The PDK used here is IHP SG13G2 with a modified .lib file: the timing, capacitance and power values were changed, while the .lef, .gds and wire RC files are unchanged. All results below are for the modified .lib, and differ from what the original PDK gives.

--- config.mk ---
export PLATFORM = ihp-sg13g2
export DESIGN_NAME = tt_capture_pipe_flat
export DESIGN_NICKNAME = d
export VERILOG_FILES = /design/src/rtl/tt_capture_pkg.sv /design/src/rtl/tt_capture_pipe_if.sv /design/src/rtl/tt_capture_stage.sv /design/src/rtl/tt_capture_pipe.sv /design/src/flat_wrapper.sv
export SDC_FILE = /design/constraint.sdc
export NUM_CORES = 1
export LEC_CHECK = 0
export ABC_AREA = 1
export BUFFER_PORTS_ARGS = -buffer_cell sg13g2_buf_2
export CORE_MARGIN = 22
export CORE_UTILIZATION = 25
export DETAILED_ROUTE_END_ITERATION = 7
export HOLD_SLACK_MARGIN = 0.1
export LIB_FILES = /design/modified/sg13g2_stdcell_typ_1p20V_25C.lib
export PLACE_DENSITY = 0.49
export RECOVER_POWER = 25
export REMOVE_ABC_BUFFERS = 1
export SETUP_SLACK_MARGIN = 0.15
export SYNTH_ARGS = -nofsm -noshare
export SYNTH_HDL_FRONTEND = slang
export SYNTH_SLANG_ARGS = --single-unit
--- constraint.sdc ---
create_clock -name clk -period 1 [get_ports clk]
set_clock_uncertainty 0.1 [all_clocks]
set_input_delay 0.05 -clock clk [delete_from_list [all_inputs] [get_ports clk]]
set_output_delay 0.05 -clock clk [all_outputs]
set_load 0.05 [all_outputs]
--- src/rtl/tt_capture_pkg.sv ---
// -----------------------------------------------------------------------------
// tt_capture_pkg
// Shared definitions for the tt_capture_pipe slice.
//   mode_e          : 2-bit operating mode of the capture pipe
//   mode_shifts_data: true for the modes in which an enabled cycle writes the
//                     stage registers (everything except HOLD)
// -----------------------------------------------------------------------------
package tt_capture_pkg;

  typedef enum logic [1:0] {
    MODE_DELAY    = 2'b00,  // shift d in, count fill up to DEPTH
    MODE_HOLD     = 2'b01,  // freeze stages and fill
    MODE_RECIRC   = 2'b10,  // rotate oldest stage back into stage 0
    MODE_LOAD_ALL = 2'b11   // broadcast d into every stage
  } mode_e;

  function automatic logic mode_shifts_data(input mode_e m);
    return (m != MODE_HOLD);
  endfunction

endpackage

--- src/rtl/tt_capture_pipe_if.sv ---
// -----------------------------------------------------------------------------
// tt_capture_pipe_if
// Bundles the control/data bus of tt_capture_pipe.
//   en        : stage update enable for the current cycle
//   clr       : synchronous clear, wins over en
//   mode      : operating mode (tt_capture_pkg::mode_e)
//   d         : capture data, WIDTH bits
//   tap_sel   : stage index presented on q_tap, TAPW bits
//   q         : oldest stage (DEPTH-1), registered
//   q_tap     : stage selected by tap_sel, 0 when tap_sel >= DEPTH
//   tap_valid : tap_sel < fill
//   full      : fill == DEPTH
//   fill      : number of stages holding genuine samples, FILLW bits
// Modports: master drives the controls and reads the results; slave is the
// capture pipe itself.
// -----------------------------------------------------------------------------
interface tt_capture_pipe_if
  import tt_capture_pkg::*;
#(
  parameter int WIDTH = 6,
  parameter int DEPTH = 4
);

  localparam int TAPW  = $clog2(DEPTH);
  localparam int FILLW = $clog2(DEPTH + 1);

  logic             en;
  logic             clr;
  mode_e            mode;
  logic [WIDTH-1:0] d;
  logic [TAPW-1:0]  tap_sel;
  logic [WIDTH-1:0] q;
  logic [WIDTH-1:0] q_tap;
  logic             tap_valid;
  logic             full;
  logic [FILLW-1:0] fill;

  modport master (
    output en, clr, mode, d, tap_sel,
    input  q, q_tap, tap_valid, full, fill
  );

  modport slave (
    input  en, clr, mode, d, tap_sel,
    output q, q_tap, tap_valid, full, fill
  );

endinterface

--- src/rtl/tt_capture_stage.sv ---
// -----------------------------------------------------------------------------
// tt_capture_stage
// One WIDTH-bit capture register.
//   clk, rst_n : clock and asynchronous active-low reset (clears q)
//   clr        : synchronous clear, priority over load
//   load       : write enable
//   use_load   : 1 selects load_in, 0 selects shift_in as the write source
//   shift_in   : neighbouring-stage source (shift / rotate path)
//   load_in    : broadcast source
//   q          : stored value
// -----------------------------------------------------------------------------
module tt_capture_stage #(
  parameter int WIDTH = 6
) (
  input  logic             clk,
  input  logic             rst_n,
  input  logic             clr,
  input  logic             load,
  input  logic             use_load,
  input  logic [WIDTH-1:0] shift_in,
  input  logic [WIDTH-1:0] load_in,
  output logic [WIDTH-1:0] q
);

  always_ff @(posedge clk or negedge rst_n) begin
    if (!rst_n) begin
      q <= '0;
    end else if (clr) begin
      q <= '0;
    end else if (load) begin
      q <= use_load ? load_in : shift_in;
    end
  end

endmodule

--- src/rtl/tt_capture_pipe.sv ---
// -----------------------------------------------------------------------------
// tt_capture_pipe
// DEPTH-stage capture pipe with delay, hold, recirculate and broadcast-load
// modes, a fill counter and a random-access tap.
//   clk   : single clock, rising edge
//   rst_n : asynchronous active-low reset; zeroes every stage and fill
//   bus   : tt_capture_pipe_if.slave carrying en, clr, mode, d, tap_sel in and
//           q, q_tap, tap_valid, full, fill out
// Stage 0 is the newest sample, stage DEPTH-1 the oldest (driven on q).
// -----------------------------------------------------------------------------
module tt_capture_pipe
  import tt_capture_pkg::*;
#(
  parameter int WIDTH = 6,
  parameter int DEPTH = 4
) (
  input  logic        clk,
  input  logic        rst_n,
  tt_capture_pipe_if.slave bus
);

  localparam int TAPW  = $clog2(DEPTH);
  localparam int FILLW = $clog2(DEPTH + 1);
  localparam logic [FILLW-1:0] FILL_MAX = FILLW'(DEPTH);

  logic [WIDTH-1:0] stage_q [DEPTH];
  logic [FILLW-1:0] fill_r;
  logic             stage_load;

  function automatic logic [FILLW-1:0] fill_sat_inc(input logic [FILLW-1:0] f);
    return (f == FILL_MAX) ? FILL_MAX : f + 1'b1;
  endfunction

  // Mode is used combinationally in the same cycle it arrives.
  assign stage_load = bus.en && mode_shifts_data(bus.mode);

  // Stage 0 takes d in DELAY/LOAD_ALL and the oldest stage in RECIRC; the
  // other stages take their predecessor except in LOAD_ALL, where d is
  // broadcast.
  for (genvar i = 0; i < DEPTH; i++) begin : g_stage
    logic             use_load;
    logic [WIDTH-1:0] shift_src;

    if (i == 0) begin : g_head
      assign use_load  = (bus.mode != MODE_RECIRC);
      assign shift_src = stage_q[DEPTH-1];
    end else begin : g_body
      assign use_load  = (bus.mode == MODE_LOAD_ALL);
      assign shift_src = stage_q[i-1];
    end

    tt_capture_stage #(
      .WIDTH (WIDTH)
    ) u_stage (
      .clk      (clk),
      .rst_n    (rst_n),
      .clr      (bus.clr),
      .load     (stage_load),
      .use_load (use_load),
      .shift_in (shift_src),
      .load_in  (bus.d),
      .q        (stage_q[i])
    );
  end

  // Fill counter: DELAY counts genuine samples in, LOAD_ALL marks every stage
  // genuine, RECIRC only reorders so the count is untouched.
  always_ff @(posedge clk or negedge rst_n) begin
    if (!rst_n) begin
      fill_r <= '0;
    end else if (bus.clr) begin
      fill_r <= '0;
    end else if (bus.en) begin
      case (bus.mode)
        MODE_DELAY:    fill_r <= fill_sat_inc(fill_r);
        MODE_LOAD_ALL: fill_r <= FILL_MAX;
        default:       fill_r <= fill_r;
      endcase
    end
  end

  // Tap mux: compare against each legal index so that tap_sel values beyond
  // DEPTH-1 (non-power-of-two DEPTH) fall through to zero.
  always_comb begin
    bus.q_tap = '0;
    for (int i = 0; i < DEPTH; i++) begin
      if (bus.tap_sel == TAPW'(i)) begin
        bus.q_tap = stage_q[i];
      end
    end
  end

  // fill never exceeds DEPTH, so an out-of-range tap_sel is never valid.
  assign bus.tap_valid = (FILLW'(bus.tap_sel) < fill_r);
  assign bus.full      = (fill_r == FILL_MAX);
  assign bus.fill      = fill_r;
  assign bus.q         = stage_q[DEPTH-1];

endmodule

--- src/flat_wrapper.sv ---
// flat-port wrapper written by rule: the top's interface ports become plain ports
module tt_capture_pipe_flat import tt_capture_pkg::*;
#(
  parameter int WIDTH = 6,
  parameter int DEPTH = 4
)
  (clk, rst_n, bus_en, bus_clr, bus_mode, bus_d, bus_tap_sel, bus_q, bus_q_tap, bus_tap_valid, bus_full, bus_fill);
  tt_capture_pipe_if #(.WIDTH(WIDTH), .DEPTH(DEPTH)) bus_i ();
  input  logic clk;
  input  logic rst_n;
  input wire logic [$bits(bus_i.en)-1:0] bus_en;
  input wire logic [$bits(bus_i.clr)-1:0] bus_clr;
  input wire logic [$bits(bus_i.mode)-1:0] bus_mode;
  input wire logic [$bits(bus_i.d)-1:0] bus_d;
  input wire logic [$bits(bus_i.tap_sel)-1:0] bus_tap_sel;
  output wire logic [$bits(bus_i.q)-1:0] bus_q;
  output wire logic [$bits(bus_i.q_tap)-1:0] bus_q_tap;
  output wire logic [$bits(bus_i.tap_valid)-1:0] bus_tap_valid;
  output wire logic [$bits(bus_i.full)-1:0] bus_full;
  output wire logic [$bits(bus_i.fill)-1:0] bus_fill;
  assign bus_i.en = bus_en;
  assign bus_i.clr = bus_clr;
  assign bus_i.mode = bus_mode;
  assign bus_i.d = bus_d;
  assign bus_i.tap_sel = bus_tap_sel;
  assign bus_q = bus_i.q;
  assign bus_q_tap = bus_i.q_tap;
  assign bus_tap_valid = bus_i.tap_valid;
  assign bus_full = bus_i.full;
  assign bus_fill = bus_i.fill;
  tt_capture_pipe #(.WIDTH(WIDTH), .DEPTH(DEPTH)) u_core (.clk(clk), .rst_n(rst_n), .bus(bus_i));
endmodule
--- ihp-sg13g2_excerpts/config.mk ---
# Some lines of ihp-sg13g2/config.mk
# A value set with ?= is a default, which the design's own settings replace.
export DONT_USE_CELLS += \
sg13g2_lgcp_1 \
sg13g2_sighold \
sg13g2_slgcp_1 \
sg13g2_dfrbp_2
export IO_PLACER_V ?= Metal2
export IO_PLACER_H ?= Metal3
export MIN_ROUTING_LAYER    ?= Metal2
export MAX_ROUTING_LAYER    ?= Metal5
--- ihp-sg13g2_excerpts/tech.lef ---
# Some lines of ihp-sg13g2/lef/sg13g2_tech.lef
LAYER Metal2
  TYPE ROUTING ;
  DIRECTION VERTICAL ;
  PITCH 0.48 ;
  WIDTH 0.20 ;
END Metal2
LAYER Metal3
  TYPE ROUTING ;
  DIRECTION HORIZONTAL ;
  PITCH 0.42 ;
  WIDTH 0.20 ;
END Metal3
LAYER Metal4
  TYPE ROUTING ;
  DIRECTION VERTICAL ;
  PITCH 0.48 ;
  WIDTH 0.20 ;
END Metal4
LAYER Metal5
  TYPE ROUTING ;
  DIRECTION HORIZONTAL ;
  PITCH 0.42 ;
  WIDTH 0.20 ;
END Metal5
# Some lines of ihp-sg13g2/lef/sg13g2_stdcell.lef
SITE CoreSite
  CLASS CORE ;
  SIZE 0.48 BY 3.78 ;
END CoreSite
--- ihp-sg13g2_excerpts/setRC.tcl ---
# Some lines of ihp-sg13g2/setRC.tcl
# kohm/um and pF/um, for estimates until the routed wires are extracted.
set_layer_rc -layer Metal2 -resistance 2.53519E-03 -capacitance 1.69121E-04
set_layer_rc -layer Metal3 -resistance 1.54329E-03 -capacitance 1.82832E-04
set_layer_rc -layer Metal4 -resistance 6.31424E-04 -capacitance 1.66454E-04
set_layer_rc -layer Metal5 -resistance 6.84051E-04 -capacitance 8.57431E-05
set_wire_rc -signal -resistance 2.07259E-03 -capacitance 1.73072E-04
set_wire_rc -clock -resistance 2.48603E-03 -capacitance 1.44812E-04
--- ihp-sg13g2_excerpts/modified/cells.lib ---
/* modified .lib: these are not the original PDK's values */
/* An excerpt, not the whole library; the values are the modified ones that the flow read. Cells:
   for some kinds of gate, the type with the most total area after synthesis of run 1. Some cells of
   the worst setup path after synthesis of run 1 are included. Some of that path's arcs have their
   delay table, with only the index points near the path's slews and loads. The other tables are
   samples, cut to their first index points. Everything else is left out. */
/* /design/modified/sg13g2_stdcell_typ_1p20V_25C.lib (modified) */
library (sg13g2_stdcell_typ_1p20V_25C) {
  delay_model : table_lookup;
  capacitive_load_unit (1,pf);
  leakage_power_unit : "1pW";
  time_unit : "1ns";
  voltage_unit : "1V";
  input_threshold_pct_fall : 50;
  input_threshold_pct_rise : 50;
  nom_voltage : 1.2;
  output_threshold_pct_fall : 50;
  output_threshold_pct_rise : 50;
  slew_lower_threshold_pct_fall : 20;
  slew_lower_threshold_pct_rise : 20;
  slew_upper_threshold_pct_fall : 80;
  slew_upper_threshold_pct_rise : 80;
  power_lut_template (POWER_7x7ds1) {
    variable_1 : input_transition_time;
    variable_2 : total_output_net_capacitance;
  }
  lu_table_template (TIMING_DELAY_7x7ds1) {
    variable_1 : input_net_transition;
    variable_2 : total_output_net_capacitance;
  }
  power_lut_template (passive_POWER_7x1ds1) {
    variable_1 : input_transition_time;
  }
  cell (sg13g2_a22oi_1) {
    area : 10.8486;
    cell_leakage_power : 138.865;
    pin (Y) {
      direction : "output";
      function : "!((A1*A2)+(B1*B2))";
      max_capacitance : 0.3;
      timing () {
        related_pin : "A1";
        timing_sense : negative_unate;
        timing_type : combinational;
        cell_rise (TIMING_DELAY_7x7ds1) {
          index_1 ("0.0186, 0.0966, 0.174");
          index_2 ("0.001, 0.0234, 0.039");
          values ( \
            "0.0513715, 0.176272, 0.261954", \
            "0.0779266, 0.207913, 0.293949", \
            "0.093718, 0.23425, 0.321055" \
          );
        }
      }
      internal_power () {
        related_pin : "B2";
        rise_power (POWER_7x7ds1) {
          index_1 ("0.0186, 0.0966, 0.174");
          index_2 ("0.001, 0.0234, 0.039");
          values ( \
            "0.00211273, 0.00231223, 0.0023026", \
            "0.00189653, 0.00212761, 0.00217694", \
            "0.00193931, 0.00211177, 0.0021048" \
          );
        }
      }
    }
    pin (A1) {
      direction : "input";
      capacitance : 0.00328983;
    }
    pin (A2) {
      direction : "input";
      capacitance : 0.00328143;
    }
    pin (B1) {
      direction : "input";
      capacitance : 0.00322014;
    }
    pin (B2) {
      direction : "input";
      capacitance : 0.00319631;
    }
  }
  cell (sg13g2_and2_1) {
    area : 9.072;
    cell_leakage_power : 104.584;
    pin (X) {
      direction : "output";
      function : "(A*B)";
      max_capacitance : 0.3;
      timing () {
        related_pin : "A";
        timing_sense : positive_unate;
        timing_type : combinational;
        cell_rise (TIMING_DELAY_7x7ds1) {
          index_1 ("0.0186, 0.0966, 0.174");
          index_2 ("0.001, 0.0234, 0.039");
          values ( \
            "0.0550269, 0.112118, 0.148392", \
            "0.0817444, 0.139643, 0.175854", \
            "0.0992771, 0.157862, 0.19426" \
          );
        }
      }
    }
    pin (A) {
      direction : "input";
      capacitance : 0.00287309;
    }
    pin (B) {
      direction : "input";
      capacitance : 0.00286582;
    }
  }
  cell (sg13g2_buf_8) {
    area : 23.5872;
    cell_leakage_power : 581.86;
    pin (X) {
      direction : "output";
      function : "A";
      max_capacitance : 2.4;
      timing () {
        related_pin : "A";
        timing_sense : positive_unate;
        timing_type : combinational;
        cell_rise (TIMING_DELAY_7x7ds1) {
          index_1 ("0.0186, 0.0966");
          index_2 ("0.001, 0.1872");
          values ( \
            "0.0458137, 0.105543", \
            "0.0768164, 0.13751" \
          );
        }
      }
    }
    pin (A) {
      direction : "input";
      capacitance : 0.0101076;
    }
  }
  cell (sg13g2_dfrbpq_1) {
    area : 48.9888;
    cell_leakage_power : 398.202;
    pin (Q) {
      direction : "output";
      function : "IQ";
      max_capacitance : 0.3;
      timing () {
        related_pin : "CLK";
        timing_sense : non_unate;
        timing_type : rising_edge;
        cell_fall (TIMING_DELAY_7x7ds1) {
          index_1 ("0.0186, 0.0966");
          index_2 ("0.0234, 0.039, 0.0648");
          values ( \
            "0.19448, 0.22667, 0.279799", \
            "0.229573, 0.261891, 0.314992" \
          );
        }
      }
    }
    pin (CLK) {
      direction : "input";
      capacitance : 0.00271429;
      internal_power () {
        rise_power (passive_POWER_7x1ds1) {
          index_1 ("0.0186, 0.0966, 0.174");
          values ( \
            "0.00994212, 0.00959445, 0.00961821" \
          );
        }
      }
    }
    pin (D) {
      direction : "input";
      capacitance : 0.00139123;
    }
    pin (RESET_B) {
      direction : "input";
      capacitance : 0.00498493;
    }
    ff (IQ,IQN) {
      clear : "RESET_B'";
      clocked_on : "CLK";
      next_state : "D";
    }
  }
  cell (sg13g2_inv_1) {
    area : 5.4432;
    cell_leakage_power : 66.1534;
    pin (Y) {
      direction : "output";
      function : "!(A)";
      max_capacitance : 0.3;
      timing () {
        related_pin : "A";
        timing_sense : negative_unate;
        timing_type : combinational;
        cell_rise (TIMING_DELAY_7x7ds1) {
          index_1 ("0.0186, 0.0966");
          index_2 ("0.001, 0.0234");
          values ( \
            "0.0252946, 0.104423", \
            "0.0489951, 0.156676" \
          );
        }
      }
    }
    pin (A) {
      direction : "input";
      capacitance : 0.0041578;
    }
  }
  cell (sg13g2_nand2_1) {
    area : 7.2576;
    cell_leakage_power : 85.3079;
    pin (Y) {
      direction : "output";
      function : "!(A*B)";
      max_capacitance : 0.3;
      timing () {
        related_pin : "B";
        timing_sense : negative_unate;
        timing_type : combinational;
        cell_rise (TIMING_DELAY_7x7ds1) {
          index_1 ("0.174, 0.3294");
          index_2 ("0.001, 0.0234");
          values ( \
            "0.0844005, 0.215168", \
            "0.107586, 0.284609" \
          );
        }
      }
      internal_power () {
        related_pin : "B";
        rise_power (POWER_7x7ds1) {
          index_1 ("0.0186, 0.0966");
          index_2 ("0.001, 0.0234");
          values ( \
            "0.00159206, 0.00171248", \
            "0.00146756, 0.00160138" \
          );
        }
      }
    }
    pin (A) {
      direction : "input";
      capacitance : 0.00346312;
    }
    pin (B) {
      direction : "input";
      capacitance : 0.00357374;
    }
  }
  cell (sg13g2_nand4_1) {
    area : 10.8864;
    pin (Y) {
      direction : "output";
      function : "!(A*B*C*D)";
      max_capacitance : 0.3;
      timing () {
        related_pin : "B";
        timing_sense : negative_unate;
        timing_type : combinational;
        cell_fall (TIMING_DELAY_7x7ds1) {
          index_1 ("0.0186, 0.0966");
          index_2 ("0.0234, 0.039, 0.0648");
          values ( \
            "0.318973, 0.475561, 0.734597", \
            "0.359968, 0.517324, 0.77733" \
          );
        }
      }
    }
    pin (A) {
      direction : "input";
      capacitance : 0.00344524;
    }
    pin (B) {
      direction : "input";
      capacitance : 0.00361241;
    }
    pin (C) {
      direction : "input";
      capacitance : 0.00363488;
    }
    pin (D) {
      direction : "input";
      capacitance : 0.00359921;
    }
  }
  cell (sg13g2_nor2_1) {
    area : 7.2576;
    cell_leakage_power : 92.0451;
    pin (Y) {
      direction : "output";
      function : "!(A+B)";
      max_capacitance : 0.3;
      timing () {
        related_pin : "A";
        timing_sense : negative_unate;
        timing_type : combinational;
        cell_rise (TIMING_DELAY_7x7ds1) {
          index_1 ("0.0186, 0.0966, 0.174");
          index_2 ("0.001, 0.0234");
          values ( \
            "0.0419479, 0.172917", \
            "0.0656106, 0.20404", \
            "0.078468, 0.231196" \
          );
        }
      }
    }
    pin (A) {
      direction : "input";
      capacitance : 0.00340556;
    }
    pin (B) {
      direction : "input";
      capacitance : 0.00326935;
    }
  }
  cell (sg13g2_o21ai_1) {
    area : 9.072;
    cell_leakage_power : 91.1808;
    pin (Y) {
      direction : "output";
      function : "!((A1+A2)*B1)";
      max_capacitance : 0.3;
      timing () {
        related_pin : "A1";
        timing_sense : negative_unate;
        timing_type : combinational;
        cell_rise (TIMING_DELAY_7x7ds1) {
          index_1 ("0.0186, 0.0966");
          index_2 ("0.001, 0.0234, 0.039");
          values ( \
            "0.0721888, 0.241517, 0.357463", \
            "0.102976, 0.276515, 0.392766" \
          );
        }
      }
    }
    pin (A1) {
      direction : "input";
      capacitance : 0.00374242;
    }
    pin (A2) {
      direction : "input";
      capacitance : 0.00370807;
    }
    pin (B1) {
      direction : "input";
      capacitance : 0.00356269;
    }
  }
}
Results with the modified .lib:
Cells and area after synthesis of run 1, for the excerpt's cell types
cells by type
  library cell      number  area of all instances (sq um)
  dfrbpq_1          27      1,322.7
  nand2_1           40      290.3
  a22oi_1           23      249.5
  nor2_1            29      210.5
  inv_1             36      196.0
  buf_8             3       70.8
  and2_1            6       54.4
  nand4_1           1       10.9
  o21ai_1           1       9.1
  other types (11)  45      450.0
  total             211     2,864.1

Worst setup path after synthesis of run 1, arc by arc
Ideal clock, no wire load.

launch
  path kind = register to output
  clock arrival at the launching flip-flop = 0.0000 ns

arcs
  library cell  pins    edge in and out  input slew (ns)  load capacitance (pF)  cell delay (ns)
  dfrbpq_1      CLK->Q  rise->fall       0.0000           0.0610                 0.2635
  nand2_1       B->Y    fall->rise       0.1772           0.0037                 0.1009
  nand4_1       B->Y    rise->fall       0.0744           0.0500                 0.6162

at the end point
  data arrival time = 0.9806 ns
  required time = 0.8500 ns
  path slack = -0.1306 ns

Results with the modified .lib:
==> results of run 1 <==
==> per-stage QoR <==
step           util, %  cells  total power (uW)
6_report          33.3    292              2530
5_1_grt           33.3    292              2650
4_1_cts           31.9    280              2510
3_5_place_dp      28.4    254              2030
3_3_place_gp      28.4    254              2030
2_1_floorplan        -    203              1830
==> worst min-delay path, delay by kind of cell <==
kind	cells	cell delay, ns
buffers and inverters	3	0.14
AO/OA/AOI/OAI	2	0.15
==> power groups by stage <==
stage          registers (uW)  clock network (uW)  logic, uW
2_1_floorplan            1590                   0        244
5_1_grt                  1550                 443        660
3_5_place_dp             1540                   0        489
6_report                 1530                 398        598
3_3_place_gp             1540                   0        486
4_1_cts                  1530                 415        562
==> flip-flops by register name (all words and copies together) (netlist names) <==
register	count
u_core.g_stage.u_stage.q	24
u_core.bus.fill	3
==> what timing repair did <==
item / in CTS / in global routing
pin swaps: 8 / 14
endpoints found under the setup margin: 9 / 11
setup buffers: 14 / 12
hold buffers: 6 / 0
endpoints found under the hold margin: 7 / 0
resized for setup: 23 / 22
==> cell type report <==
type / count / area (sq um)
Fill cell: 784 / 7520
Sequential cell: 27 / 1350
Multi-Input combinational cell: 138 / 1270
Timing Repair Buffer: 83 / 829
Inverter: 38 / 220
Clock buffer: 6 / 79.8
==> layout by cell type (no fill, tap or decap) <==
cell,count
dfrbpq_2,17
buf_2,22
and3_1,1
a22oi_1,23
and2_1,6
nor3_1,5
inv_4,1
nand3_1,7
nor3_2,1
a21oi_2,7
nand2_1,36
inv_1,33
nor2_2,12
buf_4,12
a21oi_1,12
buf_8,5
nand2_2,5
dfrbpq_1,10
nor2_1,21
inv_2,4
nand4_1,1
o21ai_1,1
dlygate4sd3_1,6
buf_1,44
==> kinds of logic after synthesis <==
family,synth area share (%)
simple gates,26.2
buf+inv,11.4
flops,46.2
compound gates,16.2
==> routing by layer <==
| layer | global-route usage [%] | vias up |
|---|---|---|
| Metal1 | - | 868 |
| Metal2 | 10.4 | 664 |
| Metal3 | 6.60 | 6 |
| Metal4 | 0 | 0 |
| Metal5 | 0 | - |
==> worst min-delay path by stage <==
| stage | end | slack, ns |
|---|---|---|
| 3_5_place_dp | u_core.g_stage[0].u_stage.q[3] | 0.16 |
| 6_report | u_core.g_stage[0].u_stage.q[5] | 0.10 |
| 4_1_cts | u_core.bus.fill[2] | 0.10 |
| 2_1_floorplan | u_core.bus.fill[0] | 0.04 |
| 3_3_place_gp | u_core.g_stage[0].u_stage.q[1] | 0.16 |
| 5_1_grt | u_core.g_stage[0].u_stage.q[5] | 0.13 |
==> metrics.md, run 1 <==
| Metric | Value |
|---|---|
| Clk sinks | 27 |
| Fin. max-slew vios | 0 |
| Metal4 Wirelength | 41 um |
| Die X | 151 um |
| CTS clk-pin slew, worst paths | 0.04 ns |
| # diodes | 0 |
| Vias per cell | 5.27 |
| Tap Count | 0 |
| Post-route setup TNS | 0 ns |
| Prevailing post-synth register cell | dfrbpq_1 |
| CTS tree | built |
| Peak Freq | 1110 MHz |
| HPWL after DPL | 4850 um |
| Critical path type | register to output port |
| Sequential Power Share | 60.6% |
| Crit Path Max Fanout | 4 |
| Sequential-to-total area share from yosys stat | 46.2% |
| Clock share of power | 15.7% |
| Max transition margin | 92.6% |
| Hold slack | 0.104 ns |
| Area added between synthesis and finish | 31.0% |
| Clock buffer depth | 2 |
| Ratio of cells with drive above 1 in the final layout | 29.5% |
| Netlist Area Pre-Place | 2860 sq um |
| Metal2 Wirelength | 3700 um |
| Initial antenna violation count | 0 |
| Metal3 WL | 2910 um |
| Leak | 0.589 uW |
| Max-fanout violation count | 0 |
| Most frequent cell after synthesis | nand2_1 |
| CP max stage delay | 0.20 ns |
| Worst reg2reg path startpoint | u_core.bus.fill[1] |
| RR Endpoint | u_core.bus.fill[2] |
| CTS root buffer | buf_4 |
| CP startpoint kind | register |
| Yosys top cell by area | dfrbpq_1 |
| Routed Wire Length | 6650 um |
| Min-delay src | bus_d[5] |
| CTS H-tree depth | 2 |
| Worst hold-check path type | input port to register |
| Total gr overflow | 0 |
| GRT Total Usage | 4.13% |
| Die ar. | 22800 sq um |
| First-pass GRT wire length | 10200 um |
| Worst-skew pair later-pin latency | 0.16 ns |
| Largest net degree at the start of global routing | 9 |
| Fin. Hold Viols | 0 |
| Mapped Cells | 211 |
| Mean Syn Cell Area | 13.6 sq um |
| Die H | 151 um |
| Yosys reg bits | 27 |
| CP Cell Sequence | nand2_1, o21ai_1, buf_4 |
| Vias in the first global route | 1582 |
| Final worst setup slack | 0.101 ns |
| Max cap viols | 0 |
| Port buffer count | 30 |
| Starting Density | 25.4% |
| Pwr/cell area | 674 nW/um^2 |
| Placer Congestion | 0.488 |
| Yosys cell types | 20 |
| Setup Viol. Count Final | 0 |
| Top cells by area, synth | dfrbpq_1, nand2_1, a22oi_1, nor2_1, inv_1 |
| Net switching power | 721 uW |
| Top cell type's share of synthesized area | 46.2% |
| DR iter-0 viols | 87 |
| Slew at the pin with the worst max-slew slack | 0.187 ns |
| YS warnings | 1 |
| Via count | 1538 |
| Crit path max-delay family | flip-flops |
| Pre-CTS setup slack | -0.0960 ns |
| Buf+Inv Stages, Crit Path | 1 |
| Placeable Area | 11300 sq um |
| # IOs | 31 |
| Synth top cells by count | nand2_1, inv_1, nor2_1 |
| Tmin final | 0.899 ns |
| Num rows | 28 |
| Residual DRC count | 0 |
| CP startpoint | u_core.bus.fill[0] |
| Combinational fraction of design power | 23.6% |
| R2r setup slk | 0.19 ns |
| Layout Nets | 307 |
| Placed cell areas | 3200 sq um |
| Peak supply drop | 3680 uV |
| Worst setup path endpoint | bus_tap_valid |
| Period utilization | 89.9% |
| RSZ-0062 raised after global routing | true |
| Drt pass-1 iters | 4 |
| R2R depth | 6 |
| Hold depth | 5 |
| Design Area, Final | 3750 sq um |
| Top Metal Used | Metal4 |
| Status | finished clean |
| CP Capture Type | output port |
| Worst path required time | 0.85 ns |
| Worst path arrival time | 0.75 ns |
| TritonCTS buffer count | 5 |
| Slowest cell on the critical path | dfrbpq_2 |
| Levels on crit path | 3 |
| Sw Share | 28.5% |
| Detail Route Antenna Nets | 0 |
| Wire length per cell | 22.8 um |
| Pint | 1810 uW |
(Power assumes the default switching activity.)
==> run 2, diff against run 1 <==
--- a/config.mk
+++ b/config.mk
@@ -12,10 +12,11 @@
 export DETAILED_ROUTE_END_ITERATION = 7
 export HOLD_SLACK_MARGIN = 0.1
 export LIB_FILES = /design/modified/sg13g2_stdcell_typ_1p20V_25C.lib
-export PLACE_DENSITY = 0.49
+export PLACE_DENSITY = 0.48
 export RECOVER_POWER = 25
 export REMOVE_ABC_BUFFERS = 1
 export SETUP_SLACK_MARGIN = 0.15
 export SYNTH_ARGS = -nofsm -noshare
 export SYNTH_HDL_FRONTEND = slang
+export SYNTH_HIERARCHICAL = 1
 export SYNTH_SLANG_ARGS = --single-unit
Results with the modified .lib:
==> run 2 against run 1 <==
  * First-iteration DRC count is 3.4% lower
  * Maximum frequency is 1.0% lower
  * Register-to-register slack hardly changed
  * Critical path depth stayed put
  * Die area is 6.7% higher
  * Sequential power is 7% lower
  * Count of clock-buffer cells in the layout stayed put
  * Cell area is 9.3% higher
  * Global-route usage is 0.35 points higher
  * Routed wire length is 21% higher
  * Sequential cell count stayed put
  * Cell count is 13% higher
  * Largest power group unchanged
==> metrics.md, run 2 <==
| Metric | Value |
|---|---|
| Yosys cell types | 18 |
| Drt pass-1 iters | 4 |
| Yosys top cell by area | dfrbpq_1 |
| Die H | 156 um |
| Via count | 1818 |
| Metal3 WL | 3300 um |
| R2r setup slk | 0.20 ns |
| Max transition margin | 91.2% |
| Worst path required time | 0.85 ns |
| CTS tree | built |
| Max cap viols | 0 |
| HPWL after DPL | 5910 um |
| CP startpoint | u_core/g_stage[0].u_stage/q[0] |
| GR Util Metal2 | 11.8% |
| Worst-skew pair later-pin latency | 0.16 ns |
| Crit path max-delay family | simple AND/OR/NAND/NOR gates |
| First-pass GRT wire length | 12100 um |
| Total power | 2260 uW |
| Starting Density | 25.6% |
| GRT Total Usage | 4.48% |
| Metal4 Resource Use GR | 0% |
| CP max stage delay | 0.19 ns |
| Leak | 0.641 uW |
| Period utilization | 90.9% |
| Worst path arrival time | 0.76 ns |
| Initial antenna violation count | 0 |
| Status | finished clean |
| Metal4 Wirelength | 194 um |
| Max FFs per register | 24 |
| YS warnings | 8 |
| Metal2 Wirelength | 4580 um |
| Wire length per cell | 24.4 um |
| Die ar. | 24300 sq um |
| Dpl cells | 291 |
| Most frequent cell after synthesis | nor2_1 |
| Layout Nets | 346 |
| Peak Freq | 1100 MHz |
| RSZ-0062 raised after global routing | true |
| # IOs | 31 |
| Yosys reg bits | 27 |
| # diodes | 0 |
| Netlist Area Pre-Place | 3140 sq um |
| Num rows | 29 |
| CTS clk-pin slew, worst paths | 0.04 ns |
| Prevailing post-synth register cell | dfrbpq_1 |
| Busiest grt layer | Metal2 |
| Max-fanout violation count | 0 |
| Port buffer count | 30 |
| Commonest non-fill, non-tap cell in the layout | nor2_1 |
| Worst hold-check path type | input port to register |
| Min-delay src | bus_clr |
| Placer Congestion | 0.468 |
| Residual DRC count | 0 |
| Detail Route Antenna Nets | 0 |
| Post-route setup TNS | 0 ns |
| Final std cells w/o fill | 331 |
| CP startpoint kind | register |
| Slew at the pin with the worst max-slew slack | 0.221 ns |
| Tmin final | 0.909 ns |
| Worst reg2reg path startpoint | u_core/bus.fill[1] |
| Sequential-to-total area share from yosys stat | 42.2% |
| CTS H-tree depth | 2 |
| Clk sinks | 27 |
| DR iter-0 viols | 84 |
| Mapped Cells | 245 |
| Metal3 Use GR | 6.76% |
| CTS root buffer | buf_4 |
| TritonCTS buffer count | 5 |
| Vias per cell | 5.49 |
| Die X | 156 um |
| Tap Count | 0 |
| Synth top cells by count | nor2_1, nand2_1, inv_1 |
| Buf+Inv Stages, Crit Path | 1 |
| Peak supply drop | 5590 uV |
| Routed Wire Length | 8070 um |
| Placeable Area | 12300 sq um |
| CP Cell Sequence | a22oi_1, nand3_1, buf_4 |
| Clock buffer depth | 2 |
| Top cells by area, synth | dfrbpq_1, nor2_1, nand2_1, and2_1, o21ai_1 |
| Critical path type | register to output port |
| Mean Syn Cell Area | 12.8 sq um |
| Slowest cell on the critical path | nand3_1 |
| Fin. max-slew vios | 0 |
| Total gr overflow | 0 |
| Vias in the first global route | 1815 |
| Setup Viol. Count Final | 0 |
| Area added between synthesis and finish | 30.8% |
| Fin. Hold Viols | 0 |
| Largest net degree at the start of global routing | 9 |
| Top cell type's share of synthesized area | 42.2% |
| Reg with most FFs | u_core/g_stage.u_stage/q |
| CP Capture Type | output port |
| Pwr/cell area | 551 nW/um^2 |
| Crit Path Max Fanout | 2 |
| Ratio of cells with drive above 1 in the final layout | 26.3% |
| Commonest non-fill, non-tap cells in the layout | nor2_1, buf_1, nand2_1, inv_1, and2_1 |
==> run 2: cell types whose count changed after synthesis, sizes merged, moves of 12 or more <==
cell	before	now
o21ai	1	25
a22oi	23	9
and2	6	27
a21oi	19	7
nor2	33	66
==> run 2: what timing repair did <==
item | in CTS | in global routing
endpoints found under the setup margin | 7 | 16
hold buffers | 10 | 0
pin swaps | 3 | 12
hold endpoints to repair | 32 | 0
setup buffers | 7 | 17
resized for setup | 11 | 27
==> run 2: metal layers <==
metal   up-vias  share of wire [%]
Metal1      959                  -
Metal2      822                 57
Metal4        0                2.4
Metal3       37                 41
Metal5        -                  0
==> run 2: kinds of logic after synthesis <==
| kind of cell | after synthesis | synth area share, % |
|---|---|---|
| simple gates | 140 | 36.7 |
| compound gates | 41 | 12.7 |
| buf+inv | 37 | 8.45 |
| flops | 27 | 42.2 |
==> run 2: final cells by class <==
cell class,instances,area [sq um]
multi-input combinational,181,1580
sequential,27,1350
inverter,33,209
clock buffer,6,79.8
fill,841,8160
timing repair buffer,84,882
==> run 2: metrics by stage <==
step / hold slack, ns / util, % / instance area (sq um) / worst slack [ns]
6_report: 0.0995 / 33.5 / 4100 / 0.0914
5_1_grt: 0.114 / 33.5 / 4100 / 0.0335
4_1_cts: 0.100 / 31.6 / 3880 / 0.108
3_5_place_dp: 0.137 / 28.8 / 3530 / 0.0436
3_3_place_gp: 0.139 / 28.8 / 3530 / 0.0517
2_1_floorplan: 0.00601 / - / 3080 / -0.278
==> run 2: final timing paths <==
check | end | depth (start not counted)
worst min register to register | u_core/g_stage[1].u_stage/q[2] | 2
worst max register to register | u_core/bus.fill[0] | 6
worst min-delay path | u_core/g_stage[3].u_stage/q[4] | 4
worst max-delay path | bus_q_tap[0] | 3
min in group asynchronous | u_core/g_stage[2].u_stage/q[4] | 2
max in group asynchronous | u_core/g_stage[0].u_stage/q[0] | 3
==> run 2: worst reg2reg max path: stages, from the launching register on <==
cell and delay [ns]:
dfrbpq_2 0.22, buf_1 0.08, inv_1 0.05, a21oi_1 0.07, and2_1 0.08, nor2_1 0.04, nor2_2 0.05
==> run 2: report_power, final <==
group	total (uW)	internal, uW	switching [uW]
clock network	403	158	245
registers	1420	1380	37.6
logic	441	149	292
==> run 3, diff against run 2 <==
--- a/config.mk
+++ b/config.mk
@@ -5,18 +5,16 @@
 export SDC_FILE = /design/constraint.sdc
 export NUM_CORES = 1
 export LEC_CHECK = 0
-export ABC_AREA = 1
 export BUFFER_PORTS_ARGS = -buffer_cell sg13g2_buf_2
 export CORE_MARGIN = 22
 export CORE_UTILIZATION = 25
 export DETAILED_ROUTE_END_ITERATION = 7
 export HOLD_SLACK_MARGIN = 0.1
 export LIB_FILES = /design/modified/sg13g2_stdcell_typ_1p20V_25C.lib
-export PLACE_DENSITY = 0.48
+export PLACE_DENSITY = 0.49
 export RECOVER_POWER = 25
 export REMOVE_ABC_BUFFERS = 1
 export SETUP_SLACK_MARGIN = 0.15
 export SYNTH_ARGS = -nofsm -noshare
 export SYNTH_HDL_FRONTEND = slang
-export SYNTH_HIERARCHICAL = 1
 export SYNTH_SLANG_ARGS = --single-unit
Results with the modified .lib:
==> run 3 against run 2 <==
  * Critical path depth shrank 1
  * Global-route usage shrank 0.66 points
  * Die area shrank 8.8%
  * Sequential power is essentially flat
  * Clock power shrank 5%
  * Via count shrank 26%
  * Largest power group unchanged
  * Routed wire length shrank 24%
==> metrics.md, run 3 <==
| Metric | Value |
|---|---|
| Status | finished clean |
| Detail Route Antenna Nets | 0 |
| Critical path type | register to output port |
| Die H | 149 um |
| Sequential-to-total area share from yosys stat | 48.0% |
| Yosys top cell by area | dfrbpq_1 |
| Worst-skew pair later-pin latency | 0.16 ns |
| Leak | 0.560 uW |
| Fin. Hold Viols | 0 |
| Wire length per cell | 26.4 um |
| Worst path arrival time | 0.75 ns |
| Die ar. | 22200 sq um |
| CP startpoint kind | register |
| Max FFs per register | 24 |
| Layout Nets | 247 |
| Pwr/cell area | 588 nW/um^2 |
| Synth top cells by count | dfrbpq_1, a21oi_1, nand2_1, o21ai_1, inv_1 |
| Design Area, Final | 3540 sq um |
| Metal3 Use GR | 6.34% |
| # IOs | 31 |
| Yosys reg bits | 27 |
| Final worst setup slack | 0.0969 ns |
| GR Util Metal2 | 9.29% |
| Drt pass-1 iters | 4 |
| Netlist Area Pre-Place | 2760 sq um |
| Peak Freq | 1110 MHz |
| Routed Wire Length | 6120 um |
| Num rows | 27 |
| CTS tree | built |
| Top cell type's share of synthesized area | 48.0% |
| Commonest non-fill, non-tap cells in the layout | buf_1, dfrbpq_2, o21ai_1, buf_2 |
| Largest net degree at the start of global routing | 9 |
| Max transition margin | 92.3% |
| Metal3 WL | 2720 um |
| Clock share of power | 18.5% |
| Busiest grt layer | Metal2 |
| Period utilization | 90.3% |
| Net switching power | 434 uW |
| Yosys cell types | 27 |
| Via count | 1342 |
| GRT Total Usage | 3.82% |
| TritonCTS buffer count | 5 |
| Crit Path Max Fanout | 2 |
| Max-fanout violation count | 0 |
| Residual DRC count | 0 |
| Port buffer count | 30 |
| Sequential Power Share | 66.7% |
| First-pass GRT wire length | 9320 um |
| Reg with most FFs | u_core.g_stage.u_stage.q |
| Area added between synthesis and finish | 28.3% |
| Pre-CTS setup slack | 0.0380 ns |
| CTS root buffer | buf_4 |
| Ratio of cells with drive above 1 in the final layout | 30.6% |
| Vias per cell | 5.78 |
| Placer Congestion | 0.478 |
| Worst hold-check path type | input port to register |
| Die X | 149 um |
| Placeable Area | 10700 sq um |
| Placed cell areas | 3040 sq um |
| # diodes | 0 |
| Metal4 Resource Use GR | 0% |
| Max cap viols | 0 |
| Tap Count | 0 |
| RSZ-0062 raised after global routing | true |
| Slew at the pin with the worst max-slew slack | 0.194 ns |
| Top cells by area, synth | dfrbpq_1, mux4_1, a21oi_1, o21ai_1, nand2_1 |
| Sw Share | 20.9% |
| Clock buffer depth | 2 |
| YS warnings | 1 |
| CP Capture Type | output port |
| Mapped Cells | 156 |
| Metal2 Wirelength | 3340 um |
| Setup Viol. Count Final | 0 |
| CTS clk-pin slew, worst paths | 0.04 ns |
| Metal4 Wirelength | 58 um |
| Pint | 1640 uW |
| Worst path required time | 0.85 ns |
| DR iter-0 viols | 47 |
| HPWL after DPL | 4440 um |
| Clk sinks | 27 |
| Commonest non-fill, non-tap cell in the layout | buf_1 |
| Total gr overflow | 0 |
| Tmin final | 0.903 ns |
| Combinational fraction of design power | 14.8% |
| Most frequent cell after synthesis | dfrbpq_1 |
| CTS H-tree depth | 2 |
| Vias in the first global route | 1429 |
| Initial antenna violation count | 0 |
| Prevailing post-synth register cell | dfrbpq_1 |
| Starting Density | 25.8% |
| Post-route setup TNS | 0 ns |
| Peak supply drop | 4360 uV |
| Final core utilization | 33.1% |
| Fin. max-slew vios | 0 |
| Mean Syn Cell Area | 17.7 sq um |
[run 3: cell types whose count changed after synthesis, sizes merged, moves of 4 or more]
cell	delta
inv	-23
and2	-20
o21ai	-4
mux2	+6
nor2	-64
nand2	-14
buf	+5
a21oi	+16
mux4	+6
[run 3: per-stage QoR]
stage          instances  total power (uW)  hold WS (ns)
4_1_cts              227              2100         0.131
3_3_place_gp         196              1660        0.0996
6_report             232              2080         0.135
2_1_floorplan        147              1540     -0.000837
5_1_grt              232              2160         0.166
3_5_place_dp         196              1660         0.101
[run 3: critical path, cell delays in order, from the launching register on]
cell,delay (ns)
dfrbpq_2,0.18
mux4_1,0.31
buf_4,0.11
[run 3: layer usage]
layer	part of all wire [%]	up-vias
Metal1	-	730
Metal2	55	605
Metal5	0	-
Metal4	0.95	0
Metal3	45	7
[run 3: worst paths after layout]
path	startpoint	to	slack [ns]	depth (start not counted)
setup / recovery	u_core.g_stage[3].u_stage.q[2]	bus_q_tap[2]	0.1	2
hold / removal	bus_clr	u_core.g_stage[1].u_stage.q[2]	0.13	5
setup reg to reg	u_core.bus.fill[0]	u_core.bus.fill[2]	0.12	5
hold reg to reg	u_core.g_stage[1].u_stage.q[2]	u_core.g_stage[1].u_stage.q[2]	0.20	2
max in group asynchronous	rst_n	u_core.g_stage[1].u_stage.q[5]	0.23	3
min in group asynchronous	rst_n	u_core.g_stage[3].u_stage.q[4]	0.32	2
[run 3: timing repair]
item	CTS	global route
endpoints found under the setup margin	10	13
setup buffers	15	5
hold endpoints to repair	24	0
gates resized for setup	37	4
hold buffers	10	0
pin swaps	3	2
[run 3: power groups by stage]
stage | Combinational, uW | Sequential, uW | Clock (uW)
final | 307 | 1390 | 384
after global placement | 265 | 1400 | 0
after global routing | 336 | 1390 | 438
after CTS | 309 | 1390 | 403
after detailed placement | 266 | 1400 | 0
after floorplan | 128 | 1410 | 0
[run 3: kinds of logic after synthesis]
family	count (synthesis)	synth area share, %
simple gates	46	14.3
compound gates	52	17.9
flops	27	48.0
buf+inv	19	7.57
mux	12	12.2
[run 3: area by class of cell]
| class | count | area [sq um] |
|---|---|---|
| clock buffer | 6 | 79.8 |
| fill | 730 | 7140 |
| inverter | 10 | 56.2 |
| multi-input combinational | 110 | 1250 |
| sequential | 27 | 1370 |
| timing repair buffer | 79 | 784 |
